===== src/rtl/fetch_pkg.sv =====
// Shared types and defaults for the instruction fetch queue.
package fetch_pkg;

   localparam int unsigned FETCH_DEPTH_DEF    = 4;
   localparam logic [31:0] FETCH_RESET_PC_DEF = 32'h0000_0000;

   typedef struct packed {
      logic [31:0] instr;
      logic [31:0] pc;
   } fetch_entry_t;

   function automatic int unsigned fetch_ptr_w(input int unsigned depth);
      return (depth > 32'd1) ? $clog2(depth) : 32'd1;
   endfunction

   // Occupancy counters need one extra bit to represent a completely full queue.
   function automatic int unsigned fetch_cnt_w(input int unsigned depth);
      return fetch_ptr_w(depth) + 32'd1;
   endfunction

endpackage


===== src/rtl/fetch_fifo.sv =====
// DEPTH-entry synchronous FIFO of fetched {instr, pc} entries.
// A clear empties the queue in one cycle and overrides any push or pop.
module fetch_fifo
   import fetch_pkg::*;
#(
   parameter int unsigned DEPTH = FETCH_DEPTH_DEF
) (
   input  logic                          clk,
   input  logic                          rstn,
   input  logic                          clear,
   input  logic                          push,
   input  fetch_entry_t                  push_entry,
   input  logic                          pop,
   output fetch_entry_t                  head,
   output logic [fetch_cnt_w(DEPTH)-1:0] count
);

   localparam int unsigned   PW      = fetch_ptr_w(DEPTH);
   localparam int unsigned   CW      = fetch_cnt_w(DEPTH);
   localparam logic [PW-1:0] PTR_ONE = PW'(1);
   localparam logic [CW-1:0] CNT_ONE = CW'(1);

   fetch_entry_t  mem_q [DEPTH];
   fetch_entry_t  mem_d [DEPTH];
   logic [PW-1:0] wr_ptr_q, wr_ptr_d;
   logic [PW-1:0] rd_ptr_q, rd_ptr_d;
   logic [CW-1:0] count_q, count_d;
   logic          do_push_s, do_pop_s;

   // Next pointers, occupancy and storage contents.
   always_comb begin
      do_push_s = push & ~clear;
      do_pop_s  = pop & ~clear & (count_q != '0);
      mem_d     = mem_q;
      if (do_push_s) begin
         mem_d[wr_ptr_q] = push_entry;
      end else begin
         mem_d[wr_ptr_q] = mem_q[wr_ptr_q];
      end
      if (clear) begin
         wr_ptr_d = '0;
         rd_ptr_d = '0;
         count_d  = '0;
      end else begin
         wr_ptr_d = do_push_s ? (wr_ptr_q + PTR_ONE) : wr_ptr_q;
         rd_ptr_d = do_pop_s  ? (rd_ptr_q + PTR_ONE) : rd_ptr_q;
         case ({do_push_s, do_pop_s})
            2'b10:   count_d = count_q + CNT_ONE;
            2'b01:   count_d = count_q - CNT_ONE;
            default: count_d = count_q;
         endcase
      end
   end

   // State registers; storage needs no reset because the pointers define validity.
   always_ff @(posedge clk) begin
      mem_q <= mem_d;
      if (!rstn) begin
         wr_ptr_q <= '0;
         rd_ptr_q <= '0;
         count_q  <= '0;
      end else begin
         wr_ptr_q <= wr_ptr_d;
         rd_ptr_q <= rd_ptr_d;
         count_q  <= count_d;
      end
   end

   assign head  = mem_q[rd_ptr_q];
   assign count = count_q;

endmodule


===== src/rtl/fetch_queue.sv =====
// Instruction fetch front end: PC sequencing, request credit and post-redirect discard.
// Optional macro FETCH_PERF_EN adds the empty_stall_cnt performance counter output.
module fetch_queue
   import fetch_pkg::*;
#(
   parameter int unsigned DEPTH    = FETCH_DEPTH_DEF,
   parameter logic [31:0] RESET_PC = FETCH_RESET_PC_DEF
) (
   input  logic        clk,
   input  logic        rstn,
   output logic        imem_req,
   output logic [31:0] imem_addr,
   input  logic        imem_gnt,
   input  logic        imem_rvalid,
   input  logic [31:0] imem_rdata,
   input  logic        redirect,
   input  logic [31:0] redirect_pc,
   output logic        out_valid,
   input  logic        out_ready,
   output logic [31:0] instr,
   output logic [31:0] pc,
`ifdef FETCH_PERF_EN
   output logic [31:0] pc_plus4,
   output logic [31:0] empty_stall_cnt
`else
   output logic [31:0] pc_plus4
`endif
);

   localparam int unsigned   CW      = fetch_cnt_w(DEPTH);
   localparam logic [CW-1:0] CNT_ONE = CW'(1);
   localparam logic [CW:0]   CREDIT  = (CW+1)'(DEPTH);

   logic [31:0]   pc_q, pc_d;
   logic [CW-1:0] inflight_q, inflight_d;
   logic [CW-1:0] discard_q, discard_d;
   logic [CW-1:0] stored_s;
   logic          accept_s, rsp_s, push_s, pop_s;
   logic [31:0]   rsp_pc_s;
   fetch_entry_t  push_entry_s, head_s;

   fetch_fifo #(.DEPTH(DEPTH)) u_fifo (
      .clk        (clk),
      .rstn       (rstn),
      .clear      (redirect),
      .push       (push_s),
      .push_entry (push_entry_s),
      .pop        (pop_s),
      .head       (head_s),
      .count      (stored_s)
   );

   // Request credit, response routing and next PC / counter values.
   always_comb begin
      if (rstn && !redirect && (({1'b0, stored_s} + {1'b0, inflight_q}) < CREDIT)) begin
         imem_req = 1'b1;
      end else begin
         imem_req = 1'b0;
      end
      accept_s = imem_req & imem_gnt;
      // A response with nothing outstanding is a leftover from before reset.
      rsp_s    = imem_rvalid & (inflight_q != '0);
      push_s   = rsp_s & (discard_q == '0) & ~redirect;
      // Live requests are contiguous and end at pc_q-4, so the oldest is pc_q - 4*inflight.
      rsp_pc_s     = pc_q - 32'({inflight_q, 2'b00});
      push_entry_s = '{instr: imem_rdata, pc: rsp_pc_s};
      pc_d = accept_s ? (pc_q + 32'd4) : pc_q;
      case ({accept_s, rsp_s})
         2'b10:   inflight_d = inflight_q + CNT_ONE;
         2'b01:   inflight_d = inflight_q - CNT_ONE;
         default: inflight_d = inflight_q;
      endcase
      if (redirect) begin
         pc_d      = redirect_pc;
         discard_d = inflight_d;
      end else if (rsp_s && (discard_q != '0)) begin
         discard_d = discard_q - CNT_ONE;
      end else begin
         discard_d = discard_q;
      end
   end

   // Fetch PC and outstanding-request bookkeeping.
   always_ff @(posedge clk) begin
      if (!rstn) begin
         pc_q       <= RESET_PC;
         inflight_q <= '0;
         discard_q  <= '0;
      end else begin
         pc_q       <= pc_d;
         inflight_q <= inflight_d;
         discard_q  <= discard_d;
      end
   end

   // Head entry toward decode, zeroed when the queue is empty.
   always_comb begin
      out_valid = (stored_s != '0);
      if (out_valid) begin
         instr    = head_s.instr;
         pc       = head_s.pc;
         pc_plus4 = head_s.pc + 32'd4;
      end else begin
         instr    = 32'd0;
         pc       = 32'd0;
         pc_plus4 = 32'd0;
      end
   end

   assign pop_s     = out_valid & out_ready;
   assign imem_addr = pc_q;

`ifdef FETCH_PERF_EN
   logic [31:0] stall_cnt_q, stall_cnt_d;

   // Saturating count of cycles where decode is starved outside reset and redirect.
   always_comb begin
      if (!out_valid && !redirect && (stall_cnt_q != 32'hFFFF_FFFF)) begin
         stall_cnt_d = stall_cnt_q + 32'd1;
      end else begin
         stall_cnt_d = stall_cnt_q;
      end
   end

   // Stall counter register.
   always_ff @(posedge clk) begin
      if (!rstn) begin
         stall_cnt_q <= 32'd0;
      end else begin
         stall_cnt_q <= stall_cnt_d;
      end
   end

   assign empty_stall_cnt = stall_cnt_q;
`endif

endmodule


===== config.mk =====
export PLATFORM = ihp-sg13g2
export DESIGN_NAME = fetch_queue
export DESIGN_NICKNAME = d
export VERILOG_FILES = /design/src/rtl/fetch_pkg.sv /design/src/rtl/fetch_fifo.sv /design/src/rtl/fetch_queue.sv
export SDC_FILE = /design/constraint.sdc
export NUM_CORES = 1
export LEC_CHECK = 0
export ABC_AREA = 1
export BUFFER_PORTS_ARGS = -buffer_cell sg13g2_buf_2
export CAP_MARGIN = 5
export CORE_MARGIN = 20
export CORE_UTILIZATION = 55
export DETAILED_ROUTE_END_ITERATION = 8
export PLACE_DENSITY_LB_ADDON = 0.2
export SLEW_MARGIN = 20
export SYNTH_ARGS = -nofsm -noshare
export SYNTH_HDL_FRONTEND = slang
export SYNTH_SLANG_ARGS = --single-unit

===== constraint.sdc =====
create_clock -name clk -period 2.7 [get_ports clk]
set_clock_uncertainty 0.1 [all_clocks]
set_input_delay 0.27 -clock clk [delete_from_list [all_inputs] [get_ports clk]]
set_output_delay 0.27 -clock clk [all_outputs]
set_load 0.1 [all_outputs]

# [Word-level counts from Yosys, hierarchy flattened]
# Index checks and enable logic that the tools add are counted.
[classes] add_sub_neg=11 multipliers=0 div_mod_pow=0 n_lt_le_gt_ge=4 eq_ne=4 shift=0 muxes=21 bitwise=12 n_reduce_logical=13
[op_table] cell="bitwise mux 256 bit" n=2
[op_table] cell="2-to-1 mux 64 bit" n=5
[op_table] cell="binary-select mux 64 bit (select 2 bit)" n=2
[op_table] cell="2-to-1 mux 256 bit" n=1
[op_table] cell="2-to-1 mux 32 bit" n=5
[op_table] cell="demux 64 bit (select 2 bit)" n=1
[op_table] cell="adder 32 x 3 -> 32 bit (second input constant)" n=2
[op_table] cell="subtractor 32 x 5 -> 32 bit" n=1
[op_table] cell="case mux 3 bit (2 select lines)" n=2
[op_table] cell="nonzero test 3 bit" n=3
[op_table] cell="subtractor 3 x 1 -> 3 bit (second input constant)" n=3
[op_table] cell="AND 1 bit" n=8
[op_table] cell="adder 3 x 1 -> 3 bit (second input constant)" n=2
[op_table] cell="greater-or-equal comparator 3 bit (second input constant)" n=2
[op_table] cell="2-to-1 mux 3 bit" n=2
[op_table] cell="inverter 2 -> 3 bit" n=2
[op_table] cell="nonzero test 2 bit" n=3
[op_table] cell="adder 2 x 1 -> 2 bit (second input constant)" n=2
[op_table] cell="adder 3 x 3 -> 4 bit" n=1
[op_table] cell="equality test 2 x 1 -> 1 bit (second input constant)" n=2
[op_table] cell="equality test 2 bit (second input constant)" n=2
[op_table] cell="logical AND 1 bit" n=4
[op_table] cell="< comparator 4 x 3 -> 1 bit (second input constant)" n=1
[op_table] cell="logical NOT 3 bit" n=1
[op_table] cell="other kinds (5)" n=6
[word_totals] reg_bits=301 latchBits=0 ramBits=0 rom_bits=0 input_bits=70 out_inout_bits=130 n_memories=0

# [Logic depth before layout (Yosys ltp)]
# Gate-level depths: netlist (run 1).
[depth] depth_word=8 mapped_depth=25 ltp_nobuf=24

# [Hierarchy]
# A second synthesis (run 1) with hierarchy kept.
[unflattened] hier_cells=2366 area_unflattened_um2=32706.6
[modules_own_cells] mod="fetch_fifo" n_inst=1 cells_each=1794 area_each_um2=26143.2
[modules_own_cells] mod="fetch_queue" n_inst=1 cells_each=572 area_each_um2=6563.5

# [Worst setup path after synthesis (run 1)]
# OpenSTA, ideal clock, no wires.
[synth_timing] path_type="flip-flop to output port" start="register u_fifo.rd_ptr_q[0]" end="output port pc_plus4[1]" t_arrival_ps=2889 setup_slack_ps=-559 path_stages_with_launch=15 path_cell_list="dfrbpq_1 -> buf_8 -> buf_16 -> buf_8 -> buf_1 -> buf_2 -> buf_2 -> buf_1 -> buf_2 -> buf_1 -> buf_1 -> buf_1 -> o21ai_1 -> a21oi_1 -> buf_1"
[synth_between] elab_chain_len=6
[synth_lines] item="start, declared" line="fetch_fifo.sv:26" source="logic [PW-1:0] rd_ptr_q, rd_ptr_d;"
[synth_lines] item="start signal, assigned" line="fetch_fifo.sv:64" source="rd_ptr_q <= rd_ptr_d;"
[synth_lines] item="inverter 2 -> 3 bit (not written as such)" line="fetch_fifo.sv:69" source="assign head = mem_q[rd_ptr_q];"
[synth_lines] item="binary-select mux 64 bit (select 2 bit)" line="fetch_fifo.sv:69"
[synth_lines] item="2-to-1 mux 64 bit (not written as such) (2 in a row)" line="fetch_fifo.sv:69"
[synth_lines] item="adder 32 x 3 -> 32 bit" line="fetch_queue.sv:102" source="pc_plus4 = head_s.pc + 32'd4;"
[synth_lines] item="2-to-1 mux 32 bit" line="fetch_queue.sv:99" source="if (out_valid) begin"
[synth_lines] item="end, declared" line="fetch_queue.sv:26" source="output logic [31:0] pc_plus4"
# No other way between the ends. The select of a mux whose other input is x is not followed.

# [Final worst setup path (run 1)]
[layout_timing] start="register u_fifo.rd_ptr_q[0]" end="output port pc_plus4[27]"
# Same word-level chain as after synthesis.

==> flow_summary_export.csv, run 1 <==
group,metric,value,unit
status,status,"complete, but fails checks",
status,violations,"setup timing",
global_route,antenna_found_initial,0,
routing,firstDrtPassIters,5,
placed_design,place.gp.congestion,0.556,
timing,min_period,3170,ps
critical_path,critPathMaxFanout,8,
synthesis,synth_most_common_cell,"a21oi_1",
routing,route.metal4.wl,2990,um
floorplan,die_x,284,um
clock_tree,clk_pin_slew_worst_paths,30,ps
timing,drv_slew,0,
clock_tree,htree_levels,3,
global_route,grt_pass1_vias,17800,
critical_path,startpoint_type,"flip-flop",
clock_tree,cts-root-buf,"buf_8",
routing,final_antenna_net_count,0,
floorplan,num_rows,63,
routing,wirelength_metal2,37300,um
clock_tree,insertion_delay,310,ps
critical_path,reg2reg_depth,24,
global_route,grt_pass1_wl,114000,um
timing,fin_hold_ws,50.3,ps
routing,vias_per_cell,5.87,
power_and_ir_drop,ir_worst_vdd,9960,uV
floorplan,nWellTaps,0,
worst_hold_path,hold_class,"in2reg",
routing,wl_per_cell,23.6,um
clock_tree,cts_tree,"done",
global_route,grt_overflow,0,
synthesis,synthTopCellsByArea,"dfrbpq_1 45%, a21oi_1 10%, o21ai_1 5.8%, nand3_1 5.8%, a22oi_1 5.3%",
finish,drive_above_1_share,13.9,%
critical_path,criticalPathCategory,"reg2out",
timing,setup_viol,13,
routing,route.vias.total,18300,
finish,n_antenna_cell,0,
global_route,grt_max_degree,9,
critical_path,crit_start,"u_fifo.rd_ptr_q[0]",
finish,area_delta_synth_final,26.9,%
finish,final.fill_count,2718,
synthesis,ys.flop_type,"dfrbpq_1",
clock_tree,cts_buffer_depth,3,
timing,fin_ws,-468,ps
synthesis,syn_avg_cell_area,13.6,sq um
synthesis,seq_area_frac_synth,45.1,%
critical_path,r2r_start,"imem_addr[2]",
timing,rsz0062_at_grt,"true",
critical_path,cp.required,2330,ps
placed_design,port_buffers,199,
synthesis,synth.ff_latch_count,301,
clock_tree,cts_buffers,47,
finish,nNetsFinal,3188,
power_and_ir_drop,leakage,1320,nW
global_route,grtUsageTotal,11.5,%
clock_tree,cts_hold_buf,0,
critical_path,arrival,2800,ps
timing,hold_viol,0,
routing,wl_metal3,33400,um
floorplan,die_h,284,um
synthesis,yosys_warnings,1,
floorplan,core_area,58000,sq um
floorplan,ios,200,
power_and_ir_drop,power_density,392,nW/um^2
clock_tree,clock-sinks,301,
synthesis,ys_types,34,
critical_path,r2r_end,"imem_addr[30]",
critical_path,reg2reg_slack,70,ps
critical_path,cp-end-kind,"primary output",
routing,routed_wl,73700,um
synthesis,synth_common_cells,"361 x a21oi_1, 301 x dfrbpq_1, 244 x inv_1, 239 x nor2_1, 224 x buf_1",
floorplan,start_util,56.4,%
finish,fin_util,71.6,%
placed_design,hpwl,57100,um
flow_run,maxCapViolations,0,
timing,drv_fanout,0,
timing,worst_pin_slew,446,ps
synthesis,netlist_instances,2399,
routing,drtIter0Drc,1117,
synthesis,netlist_area,32700,sq um
timing,relSlewSlack,82.2,%
timing,min_period_over_period,117,%
synthesis,yosys.area.top_type,"dfrbpq_1",
synthesis,synth_top_area_share,45.1,%
timing,timing.fmax,0.316,GHz
floorplan,dieArea,80500,sq um
routing,drc_errors,0,
critical_path,crit_end,"pc_plus4[27]",
## cell type report
cell class	instances	area, sq um	share of cell area (%)
flip-flops and latches	301	14800	35.6
multi-input cells	1597	14700	35.5
clock buffers	50	2050	4.94
tie cells	301	2180	5.27
inverters	250	1410	3.40
repair buffers	620	6350	15.3
## report_power, final
part	switching (mW)	internal, mW
sequential	0.712	7.87
clock	1.33	2.42
combinational	2.34	1.60
## kinds of logic after synthesis
logic type      share of synthesized area [%]
compound gates                           21.9
xor+xnor                                0.489
buf+inv                                  10.5
flops                                    45.1
mux                                     0.111
other cells                            0.0222
simple gates                             21.9
## critical path: stages (launching register included)
cell and delay [ps]:
dfrbpq_2 240, inv_8 50, buf_8 70, nand2_2 60, nor2b_1 90, nor2_2 80, nand2_2 90, nor3_2 100
nand4_1 190, nor3_2 120, nand4_1 110, buf_2 110, nor3_2 120, nand4_1 140, buf_4 120, nor3_2 80
nand4_1 120, buf_1 110, nor3_2 100, nor2b_1 80, nor3_2 150, buf_16 130
## how the worst min path moves through the flow
stage	from	to	slack, ps	depth (start not counted)
after global placement	u_fifo.mem_q[26]	u_fifo.mem_q[26]	200	2
final	redirect_pc[0]	imem_addr[0]	50	3
after floorplan	u_fifo.mem_q[94]	u_fifo.mem_q[94]	180	2
after CTS	redirect_pc[0]	imem_addr[0]	20	3
after detailed placement	u_fifo.mem_q[242]	u_fifo.mem_q[242]	200	2
after global routing	redirect_pc[0]	imem_addr[0]	20	3
## per-stage QoR
step / power, mW / cells / setup TNS, ps / setup WS, ps / instance area (sq um)
detailed placement: 12.3 / 2991 / -1060 / -197 / 38300
global route: 17.0 / 3119 / -7660 / -678 / 41500
global placement: 12.1 / 2991 / -71.7 / -44.4 / 38300
CTS: 16.2 / 3092 / -3950 / -396 / 41000
finish: 16.3 / 3119 / -4480 / -468 / 41500
floorplan: 11.3 / 2699 / -604 / -235 / 35000
## metal layers
metal | track usage (%) | vias up | part of all wire, %
Metal1 | - | 9464 | -
Metal2 | 27.9 | 8289 | 51
Metal3 | 19.0 | 567 | 45
Metal4 | 0.209 | 4 | 4.1
Metal5 | 0 | - | 0.038
## registers in the layout, indices dropped and copies added (netlist names)
name	flops
inflight_q	3
imem_addr	32
discard_q	3
u_fifo.count	3
u_fifo.wr_ptr_q	2
u_fifo.mem_q	256
u_fifo.rd_ptr_q	2
## repair_timing
item,in CTS,in global routing
gates resized for setup,69,52
pin swaps,20,31
setup endpoints to repair,36,84
setup buffers,53,48
gates cloned,0,0
## layout by cell type (no fill, tap or decap), drive strengths merged, types with 75 or more instances in the layout
master	Yosys	routed
inv	250	250
nand2b	75	75
buf	250	670
nand2	189	189
o21ai	210	210
nor2	251	251
a22oi	160	160
nand3	209	209
tiehi	1	301
dfrbpq	301	301
a21oi	361	361
(Power assumes the default switching activity.)
==> inputs of run 2 (changes only) <==
- CORE_UTILIZATION: 55 -> 54
- clock period: 2.7 -> 2.6 ns (I/O delays scaled with it)
==> flow_summary_export.csv, run 2 (synthesis results as in run 1) <==
group,metric,value,unit
status,violations,"setup timing",
critical_path,cp_cell_sequence,"buf_8, inv_8, buf_16, nand2_2, nand3_1, nand2_1, buf_2, nor3_2, nand4_1, nor3_2, nand4_1, buf_2, nor3_2, nand4_1, buf_4, nor3_2, nand4_1, buf_2, nor3_2, buf_1, o21ai_1, nor2b_2, buf_16",
critical_path,arrival,2800,ps
critical_path,criticalPathCategory,"reg2out",
power_and_ir_drop,switching_share,26.7,%
power_and_ir_drop,p_total,16.9,mW
global_route,grt_overflow,0,
floorplan,num_rows,64,
routing,final_antenna_net_count,0,
clock_tree,cts_buffer_depth,3,
routing,vias_per_cell,5.87,
critical_path,startpoint_type,"flip-flop",
timing,drv_fanout,0,
critical_path,cp_common_cell,"nor3_2",
power_and_ir_drop,leakage,1370,nW
worst_hold_path,hold_start,"redirect_pc[1]",
global_route,grtUsageTotal,11.5,%
placed_design,pre_cts_slack,-219,ps
timing,fin_ws,-560,ps
placed_design,place.gp.congestion,0.549,
power_and_ir_drop,p_int,12.4,mW
critical_path,cp.required,2240,ps
floorplan,die_h,286,um
global_route,antenna_found_initial,0,
placed_design,dp_cells,3046,
critical_path,slowest_delay,200,ps
finish,nNetsFinal,3249,
timing,drv_slew,0,
finish,mostFrequentLayoutCell,"buf_1",
critical_path,reg2reg_slack,10,ps
placed_design,hpwl,58200,um
critical_path,critPathSlowestCell,"dfrbpq_2",
timing,min_period,3160,ps
power_and_ir_drop,seqPwrFrac,52.5,%
floorplan,start_util,55.0,%
power_and_ir_drop,power_density,402,nW/um^2
critical_path,r2r_end,"imem_addr[31]",
routing,top_layer,"Metal5",
finish,final_cell_mix,"414 x buf_1, 353 x a21oi_1, 301 x tiehi",
power_and_ir_drop,comb_power_share,24.6,%
flow_run,maxCapViolations,0,
placed_design,port_buffers,199,
timing,timing.fmax,0.316,GHz
timing,min_period_over_period,122,%
floorplan,dieArea,81800,sq um
clock_tree,cts_tree,"done",
critical_path,critPathMaxFanout,7,
finish,fin_cells,3180,
floorplan,ios,200,
clock_tree,cts_buffers,47,
timing,worst_pin_slew,491,ps
floorplan,nWellTaps,0,
routing,route.vias.total,18700,
floorplan,core_area,59500,sq um
routing,wl_per_cell,23.5,um
routing,routed_wl,74600,um
critical_path,r2r_start,"imem_addr[2]",
critical_path,reg2reg_depth,24,
global_route,grt_pass1_vias,18100,
critical_path,crit_family,"simple AND/OR/NAND/NOR gates",
timing,rsz0062_at_grt,"true",
clock_tree,clock-sinks,301,
routing,wirelength_metal2,36900,um
critical_path,cp-end-kind,"primary output",
global_route,grt_pass1_wl,115000,um
timing,hold_viol,0,
worst_hold_path,hold_class,"in2reg",
power_and_ir_drop,clkPwrFrac,22.8,%
clock_tree,cts-root-buf,"buf_8",
finish,largest_reg_flops,256,
finish,drive_above_1_share,13.7,%
clock_tree,htree_levels,3,
timing,setup_viol,19,
power_and_ir_drop,ir_worst_vdd,9730,uV
finish,area_delta_synth_final,28.7,%
routing,firstDrtPassIters,5,
status,status,"complete, but fails checks",
routing,drc_errors,0,
routing,route.metal4.wl,3920,um
floorplan,die_x,286,um
clock_tree,insertion_delay,310,ps
timing,relSlewSlack,80.4,%
routing,wl_metal3,33800,um
critical_path,cp_num_buf_inv,9,
power_and_ir_drop,p_sw,4.51,mW
global_route,grt_max_degree,9,
worst_hold_path,hold_end,"imem_addr[1]",
clock_tree,clk_pin_slew_worst_paths,30,ps
routing,drtIter0Drc,1088,
finish,n_antenna_cell,0,
worst_hold_path,worst_hold_path.num_cells,3,
finish,top_register,"u_fifo.mem_q",
## run 2: cell types whose count changed in the layout (fill, tap and decap cells not counted), sizes merged
| cell | delta |
|---|---|
| dlygate4sd3 | +1 |
| buf | +60 |
## run 2: worst max path at each step
stage | to | slack [ps] | startpoint | cells past startpoint
floorplan | pc_plus4[21] | -300 | u_fifo.rd_ptr_q[0] | 17
global placement | pc_plus4[27] | -180 | u_fifo.rd_ptr_q[0] | 22
detailed placement | pc_plus4[31] | -220 | u_fifo.rd_ptr_q[0] | 22
CTS | pc_plus4[31] | -500 | u_fifo.rd_ptr_q[0] | 23
global route | pc_plus4[29] | -820 | u_fifo.rd_ptr_q[0] | 23
finish | pc_plus4[29] | -560 | u_fifo.rd_ptr_q[0] | 23
## run 2: final cells by class
cell class | instances | area, sq um
Fill cell | 2917 | 17400
Tie cell | 301 | 2180
Sequential cell | 301 | 14800
Clock buffer | 50 | 2050
Timing Repair Buffer | 681 | 6870
Inverter | 250 | 1400
Multi-Input combinational cell | 1597 | 14800
## run 2: worst min-delay path, cell delays in order
cell and delay, ps:
buf_2 60, o21ai_1 90, a21oi_1 30
## run 2: per-stage QoR
| stage | setup TNS, ps | cell area [sq um] | utilization [%] | hold slack [ps] |
|---|---|---|---|---|
| after global routing | -16620 | 42000 | 70.7 | 39.5 |
| after CTS | -6110 | 41400 | 69.6 | 38.2 |
| after global placement | -870 | 38900 | 65.5 | 199 |
| after floorplan | -1390 | 35000 | - | 183 |
| after detailed placement | -1240 | 38900 | 65.5 | 200 |
| final | -6860 | 42000 | 70.7 | 69.2 |
## run 2: layer usage
| layer | vias up | global-route usage (%) |
|---|---|---|
| Metal4 | 4 | 0.212 |
| Metal3 | 677 | 19.0 |
| Metal5 | - | 0 |
| Metal2 | 8387 | 27.9 |
| Metal1 | 9589 | - |
## run 2: what timing repair did
action | 4_1_cts | 5_1_grt
hold endpoints to repair | 1 | 0
endpoints found under the setup margin | 40 | 103
pin swaps | 22 | 42
hold buffers | 1 | 0
gates resized for setup | 45 | 51
setup buffers | 35 | 60
## run 2: power by group through the flow
stage	combinational, mW	sequential (mW)	clock (mW)
2_1_floorplan	2.93	8.76	0
3_3_place_gp	3.83	8.86	0
3_5_place_dp	3.98	8.91	0
4_1_cts	4.06	8.87	3.89
5_1_grt	4.61	9.00	4.05
6_report	4.17	8.89	3.86
==> inputs of run 3 (changes only) <==
- SKIP_LAST_GASP: unset -> 1
- SLEW_MARGIN: 20 -> 0
==> flow_summary_export.csv, run 3 (synthesis results as in run 1) <==
group,metric,value,unit
finish,largest_reg_flops,256,
floorplan,nWellTaps,0,
floorplan,die_h,286,um
power_and_ir_drop,leakage,1370,nW
critical_path,cp_common_cell,"buf_1",
clock_tree,cts_buffers,47,
floorplan,dieArea,81800,sq um
critical_path,cp-end-kind,"primary output",
critical_path,critPathSlowestCell,"dfrbpq_2",
timing,hold_viol,0,
finish,final.fill_count,2917,
finish,n_antenna_cell,0,
worst_hold_path,hold_class,"in2reg",
power_and_ir_drop,comb_power_share,24.6,%
routing,vias_per_cell,5.87,
finish,fin_util,70.7,%
finish,drive_above_1_share,13.5,%
critical_path,startpoint_type,"flip-flop",
critical_path,cp.required,2240,ps
placed_design,dpl_cell_area,38900,sq um
flow_run,maxCapViolations,0,
finish,area_delta_synth_final,28.5,%
critical_path,critPathMaxFanout,8,
power_and_ir_drop,seqPwrFrac,52.5,%
timing,fin_ws,-601,ps
routing,wirelength_metal2,37100,um
critical_path,reg2reg_slack,10,ps
timing,rsz0062_at_grt,"true",
finish,final_cell_area,42000,sq um
timing,relSlewSlack,80.7,%
clock_tree,cts_buffer_depth,3,
global_route,grt_pass1_wl,115000,um
floorplan,core_area,59500,sq um
timing,drv_slew,0,
clock_tree,cts-root-buf,"buf_8",
global_route,antenna_found_initial,0,
floorplan,start_util,55.0,%
power_and_ir_drop,p_total,16.9,mW
power_and_ir_drop,p_int,12.4,mW
finish,top_register,"u_fifo.mem_q",
floorplan,ios,200,
placed_design,dp_cells,3046,
finish,final-seq-area,14800,sq um
clock_tree,htree_levels,3,
routing,wl_metal3,33700,um
clock_tree,clk_pin_slew_worst_paths,30,ps
finish,mostFrequentLayoutCell,"buf_1",
global_route,grt_max_degree,9,
finish,multiInputGateArea,14800,sq um
routing,wl_per_cell,23.4,um
critical_path,slowest_delay,210,ps
global_route,grt_overflow,0,
power_and_ir_drop,power_density,403,nW/um^2
routing,routed_wl,74500,um
timing,setup-tns-final,-7290,ps
finish,final_cell_mix,"414 x buf_1, 353 x a21oi_1, 301 x tiehi",
timing,timing.fmax,0.312,GHz
critical_path,criticalPathCategory,"reg2out",
timing,drv_fanout,0,
placed_design,hpwl,58200,um
power_and_ir_drop,p_sw,4.51,mW
finish,fin_cells,3178,
routing,route.vias.total,18600,
power_and_ir_drop,ir_worst_vdd,9740,uV
clock_tree,clock-sinks,301,
routing,route.metal4.wl,3650,um
global_route,grt_pass1_vias,18100,
floorplan,die_x,286,um
floorplan,num_rows,64,
placed_design,port_buffers,199,
routing,firstDrtPassIters,5,
timing,worst_pin_slew,484,ps
routing,final_antenna_net_count,0,
power_and_ir_drop,switching_share,26.7,%
critical_path,arrival,2840,ps
routing,drtIter0Drc,1189,
finish,nNetsFinal,3247,
routing,drc_errors,0,
timing,min_period_over_period,123,%
placed_design,place.gp.congestion,0.549,
clock_tree,insertion_delay,310,ps
status,violations,"setup timing",
status,status,"complete, but fails checks",
timing,min_period,3200,ps
global_route,grtUsageTotal,11.5,%
clock_tree,cts_tree,"done",
power_and_ir_drop,clkPwrFrac,22.8,%
timing,setup_viol,18,
run 3: through the flow:
step           hold WS (ps)  setup WS, ps
6_report               72.2          -601
5_1_grt                39.5          -827
4_1_cts                38.2          -504
3_5_place_dp            200          -219
3_3_place_gp            199          -182
2_1_floorplan           183          -298
run 3: worst max-delay path, delay by kind of cell, from the launching register on:
family,cells,cell delay (ps)
simple gates,7,720
compound gates,1,120
flops,1,210
buf+inv,19,1460
run 3: timing repair:
action,CTS,global route
hold buffers,1,0
setup endpoints to repair,40,103
setup buffers,35,61
pin swaps,21,43
gates resized for setup,40,48
cloned,0,0
hold endpoints to repair,1,0
run 3: power by group through the flow:
stage	Combinational, mW	Sequential, mW	Clock (mW)
after floorplan	2.93	8.76	0
after CTS	4.05	8.87	3.89
final	4.16	8.88	3.86
after detailed placement	3.98	8.91	0
after global routing	4.60	9.00	4.05
after global placement	3.83	8.86	0
run 3: worst paths after layout:
kind	start	endpoint	depth (start not counted)
hold / removal	redirect_pc[1]	imem_addr[1]	3
setup reg to reg	imem_addr[2]	imem_addr[31]	24
setup / recovery	u_fifo.rd_ptr_q[0]	pc_plus4[13]	27
hold reg to reg	u_fifo.mem_q[158]	u_fifo.mem_q[158]	2
run 3: layout make-up:
cell class                      instances  area share [%]
Multi-Input combinational cell       1597            35.2
Sequential cell                       301            35.1
Timing Repair Buffer                  679            16.3
Tie cell                              301            5.20
Clock buffer                           50            4.88
Inverter                              250            3.34
run 3: layer usage:
| layer | vias up | part of all wire [%] | global-route usage (%) |
|---|---|---|---|
| Metal1 | 9585 | - | - |
| Metal2 | 8422 | 50 | 27.8 |
| Metal3 | 637 | 45 | 19.0 |
| Metal4 | 4 | 4.9 | 0.217 |
| Metal5 | - | 0.067 | 0 |
